**config.mk**
```make
export PLATFORM = asap7
export DESIGN_NAME = alu_arbiter
export DESIGN_NICKNAME = d
export VERILOG_FILES = /design/src/rtl/alu_arbiter.sv
export SDC_FILE = /design/constraint.sdc
export NUM_CORES = 1
export LEC_CHECK = 0
export CAP_MARGIN = 20
export CORE_MARGIN = 1.2
export CORE_UTILIZATION = 50
export CORNER = TC
export CTS_CLUSTER_SIZE = 25
export DETAILED_ROUTE_END_ITERATION = 12
export DONT_BUFFER_PORTS = 1
export GPL_ROUTABILITY_DRIVEN = 0
export PLACE_DENSITY = 0.68
export SLEW_MARGIN = 10
export SYNTH_ARGS = -nofsm -noshare
export SYNTH_HDL_FRONTEND = slang
export SYNTH_SLANG_ARGS = --single-unit
```
**constraint.sdc**
```tcl
# times in ps, capacitances in fF
create_clock -name clk -period 379 [get_ports clk]
set_input_delay 75.8 -clock clk [delete_from_list [all_inputs] [get_ports clk]]
set_output_delay 75.8 -clock clk [all_outputs]
set_load 0.5 [all_outputs]
```
**src/rtl/alu_arbiter.sv**
```systemverilog
// Round-robin arbiter sharing one combinational 8-bit ALU between two requesters.
// Holds the ALU inputs for ALU_LAT cycles, then returns z to the owner with a done pulse.
module alu_arbiter #(
  parameter int ALU_LAT = 1  // legal range 1..15
) (
  input  logic       clk,
  input  logic       rst_n,

  input  logic       r0_valid,
  output logic       r0_ready,
  input  logic [7:0] r0_a,
  input  logic [7:0] r0_b,
  input  logic [3:0] r0_sel,
  output logic [7:0] r0_z,
  output logic       r0_done,
  output logic       r0_err,

  input  logic       r1_valid,
  output logic       r1_ready,
  input  logic [7:0] r1_a,
  input  logic [7:0] r1_b,
  input  logic [3:0] r1_sel,
  output logic [7:0] r1_z,
  output logic       r1_done,
  output logic       r1_err,

  output logic [7:0] alu_a,
  output logic [7:0] alu_b,
  output logic [3:0] alu_sel,
  input  logic [7:0] alu_z,

  output logic       busy
);

  localparam logic [3:0] LAT         = 4'(ALU_LAT);
  localparam logic [3:0] SEL_ILLEGAL = 4'hF;

  typedef enum logic [1:0] {
    IDLE,
    EXEC,
    DONE
  } state_t;

  state_t     state, state_nxt;
  logic [3:0] cnt;
  logic       owner;
  logic       last_grant;

  logic       grant;
  logic       accept;
  logic [7:0] req_a;
  logic [7:0] req_b;
  logic [3:0] req_sel;
  logic       req_illegal;
  logic       capture;

  // Round-robin: a lone requester wins outright, a tie goes to the one not served last.
  // NOTE: every signal written in always_comb gets a default first so no latch is inferred.
  always_comb begin
    grant = ~last_grant;
    unique case ({r1_valid, r0_valid})
      2'b01:   grant = 1'b0;
      2'b10:   grant = 1'b1;
      default: grant = ~last_grant;
    endcase
  end

  assign r0_ready = (state == IDLE) && !grant;
  assign r1_ready = (state == IDLE) &&  grant;
  assign accept   = (r0_valid && r0_ready) || (r1_valid && r1_ready);

  assign req_a       = grant ? r1_a   : r0_a;
  assign req_b       = grant ? r1_b   : r0_b;
  assign req_sel     = grant ? r1_sel : r0_sel;
  assign req_illegal = (req_sel == SEL_ILLEGAL);

  // The last EXEC edge is the one on which alu_z has been stable for ALU_LAT cycles.
  assign capture = (state == EXEC) && (cnt == 4'd1);

  always_comb begin
    state_nxt = state;
    unique case (state)
      IDLE: if (accept) state_nxt = req_illegal ? DONE : EXEC;
      EXEC: if (cnt == 4'd1) state_nxt = DONE;
      DONE: state_nxt = IDLE;
      default: state_nxt = IDLE;
    endcase
  end

  // NOTE: sequential state uses non-blocking assignments so every flop samples pre-edge values.
  always_ff @(posedge clk or negedge rst_n) begin
    if (!rst_n) begin
      state      <= IDLE;
      cnt        <= 4'd0;
      owner      <= 1'b0;
      last_grant <= 1'b1;
    end else begin
      state <= state_nxt;
      if (accept) begin
        owner      <= grant;
        last_grant <= grant;
        cnt        <= req_illegal ? 4'd0 : LAT;
      end else if (state == EXEC) begin
        cnt <= cnt - 4'd1;
      end
    end
  end

  // Operands change only on an accept edge and otherwise hold the last issued operation.
  always_ff @(posedge clk or negedge rst_n) begin
    if (!rst_n) begin
      alu_a   <= 8'h00;
      alu_b   <= 8'h00;
      alu_sel <= 4'h0;
    end else if (accept) begin
      alu_a   <= req_a;
      alu_b   <= req_b;
      alu_sel <= req_sel;
    end
  end

  // Per-requester result registers; only the owner's pair is ever written.
  always_ff @(posedge clk or negedge rst_n) begin
    if (!rst_n) begin
      r0_z   <= 8'h00;
      r0_err <= 1'b0;
      r1_z   <= 8'h00;
      r1_err <= 1'b0;
    end else if (accept && req_illegal) begin
      if (grant) begin
        r1_z   <= 8'h00;
        r1_err <= 1'b1;
      end else begin
        r0_z   <= 8'h00;
        r0_err <= 1'b1;
      end
    end else if (capture) begin
      if (owner) begin
        r1_z   <= alu_z;
        r1_err <= 1'b0;
      end else begin
        r0_z   <= alu_z;
        r0_err <= 1'b0;
      end
    end
  end

  assign r0_done = (state == DONE) && !owner;
  assign r1_done = (state == DONE) &&  owner;
  assign busy    = (state != IDLE);

endmodule

```
# After elaboration in Yosys (flattened, before gate mapping)
# Index checks and enable logic that the tools add are counted.
[totals] romBits=0 ramBits=0 elab_cells=70 reg_bits=46 out_inout_bits=43 memories=0 latch_bits=0 in_bits=52
[op_classes] n_eq_ne=11 n_addsub=1 reduce_logical=19 n_div=0 mul=0 shifts=0 mux=27 n_bitwise=1 order_cmp=0
[op_table] cell="$mux 8" n=10
[op_table] cell="$mux 4" n=3
[op_table] cell="$mux 1" n=9
[op_table] cell="$logic_and 1x1->1" n=8
[op_table] cell="$reduce_bool 2->1" n=4
[op_table] cell="$mux 2" n=3
[op_table] cell="$ne 2x2->1 const B" n=3
[op_table] cell="$reduce_and 3->1" n=2
[op_table] cell="$eq 2x1->1 const B" n=2
[op_table] cell="$eq 2x2->1 const B" n=2
[op_table] cell="$eq 4x1->1 const B" n=1
[op_table] cell="$eq 4x4->1 const B" n=1
[op_table] cell="$ne 2x1->1 const B" n=2
[op_table] cell="$pmux 2 s2" n=1
[op_table] cell="$sub 4x1->4 const B" n=1
[op_table] cell="$logic_not 1->1" n=2
[op_table] cell="$logic_not 2->1" n=1
[op_table] cell="$pmux 1 s2" n=1
[op_table] cell="$reduce_and 2->1" n=1
[op_table] cell="$logic_or 1x1->1" n=1
[op_table] cell="$not 1->1" n=1

# Longest topological paths before layout
# Gate-level depths: netlist of run 1.
[depth] ltp_word=9 ltp_mapped=8 depth_no_buf=7

# Least setup slack after synthesis of run 1
# Ideal clock, no wire load.
[synth_timing] path_type="register to register" from="register last_grant" to="register r0_z[0]" synth_period_minus_slack_ps=319.3 t_arrival_ps=310.6 path_buffers=0 setup_ps=8.7 slack_ps=59.7 required_ps=370.3 stages_incl_launch_ff=7 path_cell_list="DFFASRHQNx1 INVx1 OA211x2 OR5x1 OR4x1 AO22x2 AO32x1"
[synth_between] elab_chain_cells=9 word_cells_on_any_way=16 cone_classes="eq/ne (3); mux (3); bitwise (1); reduce/logical (9)"
[synth_rtl] item="start, declared" line_no="47" rtl="logic last_grant;"
[synth_rtl] item="start signal, assigned" line_no="101" rtl="last_grant <= grant;"
[synth_rtl] item="$not 1->1 *" line_no="64" rtl="default: grant = ~last_grant;"
[synth_rtl] item="$pmux 1 s2 *" line_no="61" rtl="unique case ({r1_valid, r0_valid})"
[synth_rtl] item="parallel branches: the longest is 7 deep, another holds $mux 4"
[synth_rtl] item="end signal, assigned" line_no="142" rtl="r0_z <= alu_z;"
[synth_rtl] item="end, declared" line_no="14" rtl="output logic [7:0] r0_z,"
# Mark *: on every way between the ends.
# A chain may end at the register's enable or synchronous reset.

# Final worst setup path of run 1
[layout_timing] from="register last_grant" to="output port r0_ready"
[layout_between] elab_chain_cells=4
[layout_rtl] item="$not 1->1" line_no="64"
[layout_rtl] item="$pmux 1 s2" line_no="61"
[layout_rtl] item="$logic_not 1->1" line_no="68" rtl="assign r0_ready = (state == IDLE) && !grant;"
[layout_rtl] item="$logic_and 1x1->1" line_no="68"
[layout_rtl] item="end, declared" line_no="10" rtl="output logic r0_ready,"
# Every way passes these cells.

==> results of run 1 <==
-- cells in the mapped netlist (all sizes together) --
master     instances  area share, %
AO22               1           0.39
DFFASRHQN         46             47
OA211              8            2.5
AND3              13            3.1
AND2              41            9.8
MAJ                2           0.71
XNOR2              3            1.3
OAI22              1           0.39
NOR2               3           0.71
AO21              13            3.1
AND4               4            1.1
OR4                4            1.1
OR5                1           0.32
AOI21              1           0.32
AO211              2            1.3
NAND2              2           0.47
OAI21              1           0.32
AOI211             1           0.47
BUF               15            3.2
OR2                3           0.71
INV               56            6.8
OR3               20            4.7
AO32              16            5.0
TIEHI              1           0.12
OA21              18            5.0
-- through the flow --
stage | worst slack, ps | utilization, % | cells | power (mW) | hold slack, ps
final | 44.9 | 57.1 | 381 | 0.681 | 14.2
after global routing | 31.6 | 57.1 | 381 | 0.711 | 9.80
after CTS | 41.9 | 57.1 | 381 | 0.686 | 13.4
after detailed placement | 33.5 | 56.0 | 372 | 0.609 | 53.6
after global placement | 39.5 | 56.0 | 372 | 0.607 | 54.8
after floorplan | 59.7 | - | 321 | 0.577 | 49.1
-- critical path, cell delays in order (launching register included) --
cell	delay, ps
DFFASRHQNx1	68
INVx1	33
MAJx2	35
BUFx3	34
AND2x2	29
-- power by group through the flow --
stage	clock network, mW	logic, mW	registers [mW]
floorplan	0	0.309	0.269
global placement	0	0.333	0.274
detailed placement	0	0.335	0.275
CTS	0.0780	0.339	0.269
global route	0.0819	0.356	0.273
finish	0.0770	0.336	0.268
-- logic make-up after synthesis --
logic type                 count (synthesis)  share of synthesized area (%)
other                                      1                          0.118
and+or+nand+nor                           91                           22.1
xor gates and xnor gates                   3                           1.30
AOI/OAI and AO/OA                         62                           18.7
adders and majority gates                  2                          0.709
DFF                                       46                           47.1
buffers and inverters                     71                           9.96
-- layout make-up --
type / instances / area (µm²)
inverter: 56 / 2.51
tap: 62 / 1.81
fill: 410 / 30.6
multi-input combinational: 158 / 15.8
clock buffer: 6 / 0.569
sequential: 46 / 17.4
timing repair buffer: 5 / 0.423
clock inverter: 2 / 0.190
tie: 46 / 2.01
-- timing repair --
action | 4_1_cts | 5_1_grt
setup buffers | 0 | 0
hold buffers | 1 | 0
endpoints found under the hold margin | 46 | 0
-- path summary, 6_finish.rpt --
path	endpoint
worst max register to register	r0_z[0]
min in group asynchronous	r0_z[5]
max in group asynchronous	last_grant
worst max-delay path	r0_ready
worst min register to register	alu_sel[3]
worst min-delay path	r1_z[3]
-- state kept, by name, indices dropped and copies added (netlist names) --
| name | flops |
|---|---|
| last_grant | 1 |
| alu_a | 8 |
| state | 2 |
| alu_b | 8 |
| r0_err | 1 |
| owner | 1 |
| cnt | 4 |
| r0_z | 8 |
| r1_err | 1 |
| alu_sel | 4 |
| r1_z | 8 |
-- routing by layer --
| metal | up-vias | wire, µm | part of all wire, % | track usage [%] |
|---|---|---|---|---|
| M6 | 0 | 0 | 0 | 0 |
| M1 | 954 | - | - | - |
| M5 | 0 | 66 | 8.5 | 4.12 |
| M4 | 64 | 93 | 12 | 3.48 |
| M7 | - | 0 | 0 | 0 |
| M3 | 186 | 348 | 45 | 14.1 |
| M2 | 1437 | 267 | 34 | 16.7 |
==> impl_results.md, run 1 <==
- Die Span Y: roughly 11 µm
- DRC Markers: 0
- Internal power: ~0.43 mW
- Largest net degree at the start of global routing: 47
- R2r startpoint: last_grant
- Total GRT Usage: 7.74%
- DPL Wire Length: between 500 and 600 µm
- Peak VDD IR: 0.00299 V
- Most common cell after layout, fill and taps aside: INVx1
- Final worst-path cycle share: 88.2%
- Minimum clock period after layout: about 330 ps
- Synth Cell Area: about 37 µm²
- PD cells: between 15000 and 20000 nW/µm²
- Starting Density: between 50 and 60%
- GRT overflow: 0
- Die Area: 121 µm²
- Synth Register Bits: 46
- Crit path DAT: between 200 and 300 ps
- Worst Hold Launch: alu_z[3]
- Nets: 370
- Final setup fails: 0
- Crit start category: flop
- Hold Path Depth: 1
- CTS H-tree depth: 2
- Worst reg2reg path depth: 6
- Fmax: between 2 and 3 GHz
- Total routed wirelength: about 780 µm
- Setup Crit Path Kind: flop to output pin
- RSZ-0062 raised after global routing: no
- Clock root buffer master: BUFx2
- CTS clock-pin slew for the worst setup and hold paths: 48 ps
- Clk pwr share: about 11%
- Vias per std cell: approximately 6.9
- Static leakage: 24.7 nW
- Total iterations of the first detailed-routing run: 3
- Design area: approximately 41 µm²
- Vias: 2641
- ANT nets after route: 0
- Number of port buffers: 0
- Seq pwr share: ~39%
- Max Buffers Root-to-Sink: 2
- Share of layout cells above drive strength 1: between 20% and 30%
- Crit path from: last_grant
- Syn_area_per_cell: 0.134 µm²
- Placed inst area: about 40 µm²
- Core area: between 70 and 80 µm²
- Worst-skew pair later-pin latency: around 56 ps
- Core Rows: 31
- First-pass GRT wire length: 1200 µm
- CTS tree: done
- CTS resizes: 0
- Hold Fails Final Rpt: 0
- Max Cap Viol: 0
- Die Wd: 11.0 µm
- Worst-Margin Slew: 201 ps
- Status: finished, final reports clean
- Synth warnings: 1
- Worst Hold Class: input port to flop
- Rel. slew slack: a little under two fifths
- Slew Limit Fails: 0
- Sink Count: between 40 and 50
- Ant diodes: 0
- Total CTS buffers: 5
- Number of global-route vias before repair: roughly 2300
- CP endpoint kind: output pin
- I/O pins: 95
- Switching Share: about 37%
- 1st-iter DRT viols: 82
- Setup TNS: 0 ps
- Synth cell types: 30
- Required @ worst endpoint: 303 ps
- Crit-path max FO: 18
- Reg2Reg Setup Slack: 63 ps
- Layout Skew: between 5 and 6 ps
- Gate power share: around half
- Routed len/inst: 2.04 µm
- Syn Inst Count: about 280
- Area delta synth->final: 10.2%
- Sequential share of the synthesized area: a little under half
- Commonest cells after routing, fill and taps aside: INVx1 (54), DFFASRHQNx1 (46), TIEHIx1 (46)
- P_sw: about 0.25 mW
No activity file was read; power rests on OpenSTA's default activity.
==> inputs of run 2 (changes only) <==
- REMOVE_ABC_BUFFERS: unset -> 1
==> impl_results.md, run 2 (synthesis results as in run 1) <==
- CTS H-tree depth: 2
- Max Cap Viol: 0
- CTS clock-pin slew for the worst setup and hold paths: around 44 ps
- Crit-path max FO: 18
- Placed cells: around 370
- Wire length on M2: 276 µm
- DPL Wire Length: around 570 µm
- M3 wire length: approximately 330 µm
- Minimum clock period after layout: roughly 330 ps
- Core Rows: 31
- Final setup fails: 0
- Number of port buffers: 0
- Most common cell after layout, fill and taps aside: INVx1
- Postcts setup bufs: 0
- RSZ-0062 raised after global routing: no
- Vias: ~2600
- Total CTS buffers: 5
- Setup Crit Path Kind: flop to output pin
- Ant diodes: 0
- Final worst-path cycle share: between 80% and 90%
- Static leakage: between 20 and 25 nW
- Largest net degree at the start of global routing: 47
- Nets: roughly 370
- Commonest cells after routing, fill and taps aside: INVx1 (54), DFFASRHQNx1 (46), TIEHIx1 (46)
- Worst-skew pair later-pin latency: between 50 and 60 ps
- ANT nets after route: 0
- PD cells: 16400 nW/µm²
- Total GRT Usage: between 7 and 8%
- Placed inst area: about 40 µm²
- Clock root buffer master: BUFx2
- Core area: 71.4 µm²
- Status: finished, final reports clean
- 1st-iter DRT viols: 53
- DRC Markers: 0
- Crit path DAT: 258 ps
- Vias per std cell: 6.85
- Finished Core Util: between 50% and 60%
- Die Wd: 11.0 µm
- Max Buffers Root-to-Sink: 2
- Total routed wirelength: ~760 µm
- Worst-Margin Slew: 201 ps
- Layout Skew: roughly 5.8 ps
- Worst hold slack: 16.9 ps
- CTS resizes: 0
- Share of layout cells above drive strength 1: approximately 29%
- Required @ worst endpoint: roughly 300 ps
- Rel. slew slack: 37.1%
- Number of global-route vias before repair: approximately 2300
- Fmax: approximately 3 GHz
- I/O pins: 95
- Overall power: between 0.6 and 0.7 mW
- Routed M4 length: roughly 90 µm
- GRT overflow: 0
- Area delta synth->final: 9.57%
- CP endpoint kind: output pin
- Die Span Y: approximately 11 µm
- Peak VDD IR: slightly above 0.003 V
- Total iterations of the first detailed-routing run: 4
- First-pass GRT wire length: roughly 1200 µm
- CTS tree: done
- Layout Cells excl Fill: 380
- Hold Fails Final Rpt: 0
- Design area: slightly above 40 µm²
- Routed len/inst: roughly 2.0 µm
- Die Area: approximately 120 µm²
- Slew Limit Fails: 0
- Crit start category: flop
- Sink Count: 46
- Starting Density: between 50 and 60%
- Worst Hold Class: input port to flop
[run 2: cell count changes in the layout (fill, tap and decap cells not counted), sizes merged]
cell  previous run  this run
BUF             11         9
INV             58        59
[run 2: routing by layer]
metal / up-vias / GRT usage [%] / part of all wire [%]
M2: 1385 / 16.6 / 36
M3: 206 / 13.8 / 44
M4: 59 / 3.16 / 12
M6: 0 / 0 / 0
M1: 952 / - / -
M7: - / 0 / 0
M5: 0 / 3.34 / 7.8
[run 2: timing repair]
item / CTS / global route
endpoints found under the hold margin: 46 / 0
setup endpoints to repair: 0 / 0
hold buffers: 1 / 0
[run 2: final timing paths]
check                                 from    endpoint  slack, ps  cells past startpoint
worst min-delay path              alu_z[1]     r1_z[1]         17                      1
max in group asynchronous            rst_n  last_grant        244                      1
worst max register to register  last_grant     r0_z[7]         57                      6
worst min register to register      r1_err      r1_err         58                      1
min in group asynchronous            rst_n     r1_z[1]         51                      1
worst max-delay path            last_grant    r0_ready         45                      4
[run 2: cell type report]
| type | instances | area, µm² |
|---|---|---|
| Multi-Input combinational cell | 158 | 15.8 |
| Clock buffer | 5 | 0.365 |
| Sequential cell | 46 | 17.4 |
| Clock inverter | 3 | 0.248 |
| Timing Repair Buffer | 4 | 0.335 |
| Tap cell | 62 | 1.81 |
| Fill cell | 414 | 30.9 |
| Inverter | 56 | 2.51 |
| Tie cell | 46 | 2.01 |
[run 2: critical path: stages, from the launching register on]
cell         delay (ps)
DFFASRHQNx1          69
INVx1                34
MAJx2                35
BUFx3                34
AND2x2               29
[run 2: where the power goes]
part	leakage (nW)	internal, mW	switching, mW
registers	7.92	0.237	0.0312
clock network	0.622	0.0173	0.0479
logic	15.8	0.167	0.167
[run 2: per-stage QoR]
step	TNS [ps]	worst slack [ps]
CTS	0	41.6
global route	0	32.5
detailed placement	0	32.6
floorplan	-41.1	-5.13
finish	0	44.7
global placement	0	40.8
==> inputs of run 3 (changes only) <==
- CORE_MARGIN: 1.2 -> 1
- PLACE_DENSITY: 0.68 -> 0.72
==> impl_results.md, run 3 (synthesis results as in run 1) <==
- Status: finished, final reports clean
- Reg2Reg Setup Slack: between 50 and 60 ps
- Total CTS buffers: 5
- CP endpoint kind: output pin
- Sink Count: 46
- M3 wire length: between 300 and 400 µm
- ANT nets after route: 0
- Total routed wirelength: between 700 and 800 µm
- CTS clock-pin slew for the worst setup and hold paths: between 30 and 40 ps
- Overall power: about 0.7 mW
- Number of port buffers: 0
- Largest net degree at the start of global routing: 47
- Vias per std cell: slightly below 7
- Routed M4 length: 111 µm
- Wire length on M2: 236 µm
- Share of layout cells above drive strength 1: 29.2%
- Number of global-route vias before repair: between 2000 and 2500
- Final worst-path cycle share: between 80 and 90%
- DPL Wire Length: between 500 and 600 µm
- First-pass GRT wire length: 1140 µm
- Critical Path Sink: r0_ready
- Crit-path max FO: 18
- Vias: roughly 2600
- Fmax: 3.04 GHz
- Ant diodes: 0
- Crit start category: flop
- Worst Hold Class: input port to flop
- Commonest cells after routing, fill and taps aside: INVx1 (54), DFFASRHQNx1 (46), TIEHIx1 (46)
- PD cells: ~17000 nW/µm²
- Final setup fails: 0
- Hold Fails Final Rpt: 0
- R2r startpoint: last_grant
- GRT overflow: 0
- CTS H-tree depth: 2
- Worst reg2reg path depth: 6
- Area delta synth->final: 10.4%
- Core area: approximately 70 µm²
- Minimum clock period after layout: between 300 and 400 ps
- Routed len/inst: approximately 1.9 µm
- Rel. slew slack: between 30% and 40%
- CTS resizes: 0
- I/O pins: 95
- Required @ worst endpoint: roughly 300 ps
- Crit path from: last_grant
- Clock root buffer master: BUFx2
- 1st-iter DRT viols: 63
- Nets: 370
- Die Span Y: 10.6 µm
- Peak VDD IR: 0.00362 V
- Slew Limit Fails: 0
- DRC Markers: 0
- Starting Density: about half
- Cts hold-fix bufs: 1
- Core Rows: 31
- Max Buffers Root-to-Sink: 2
- Crit path DAT: roughly 250 ps
- CTS tree: done
- Postcts setup bufs: 0
- Worst-skew pair later-pin latency: 55 ps
- Worst-Margin Slew: between 200 and 250 ps
- RSZ-0062 raised after global routing: no
- Die Wd: about 11 µm
- Die Area: between 100 and 150 µm²
- Layout Skew: 5.71 ps
- # fillers: 416
- Most common cell after layout, fill and taps aside: INVx1
- Total iterations of the first detailed-routing run: 4
- Total GRT Usage: under 10%
- Final setup margin: about 50 ps
- Reg-to-Reg End: r0_z[3]
- Max Cap Viol: 0
- Setup Crit Path Kind: flop to output pin
- Worst slack, placed: approximately 33 ps
- Static leakage: 24.8 nW
==> run 3: cell count changes in the layout (fill, tap and decap cells not counted) <==
cell	change
BUFx3	+1
BUFx8	+1
BUFx10	+1
BUFx2	+1
INVx3	-1
INVx4	-2
==> run 3: final cells by class <==
type,count,area [µm²],area share (%)
flip-flops and latches,46,17.4,42.7
multi-input cells,158,15.8,38.8
inverters,56,2.51,6.14
tie cells,46,2.01,4.93
well taps,62,1.81,4.43
clock buffers,8,0.816,2.00
repair buffers,5,0.423,1.03
==> run 3: worst min path at each step <==
stage,depth (start not counted),end,startpoint
floorplan,0,last_grant,rst_n
global route,1,r1_z[0],alu_z[0]
CTS,1,r1_z[3],alu_z[3]
detailed placement,0,alu_a[0],rst_n
global placement,0,alu_a[0],rst_n
finish,1,r1_z[7],alu_z[7]
==> run 3: metal layers <==
metal / vias to the layer above / GRT usage (%) / share of wire [%]
M2: 1360 / 16.9 / 32
M3: 222 / 14.6 / 43
M4: 73 / 3.70 / 15
M5: 2 / 4.34 / 9.3
M7: - / 0 / 0
M1: 954 / - / -
M6: 0 / 0 / 0
==> run 3: through the flow <==
step                instance area [µm²]  hold slack, ps  utilization (%)  std cells  TNS (ps)
floorplan                          37.8            49.1                -        306     -41.1
global placement                   40.0            55.4             56.0        372         0
detailed placement                 40.0            55.4             56.0        372         0
CTS                                40.9            18.4             57.2        381         0
global route                       40.9            14.7             57.2        381         0
finish                             40.9            18.8             57.2        381         0
==> run 3: where the power goes <==
part	internal, mW	switching [mW]	leakage, nW
Clock	0.0358	0.0424	0.955
Sequential	0.237	0.0317	7.92
Combinational	0.168	0.167	15.9
==> run 3: worst max-delay path, cell delays in order (launching register included) <==
cell and delay, ps:
DFFASRHQNx1 67, INVx1 33, MAJx2 35, BUFx3 34, AND2x2 29
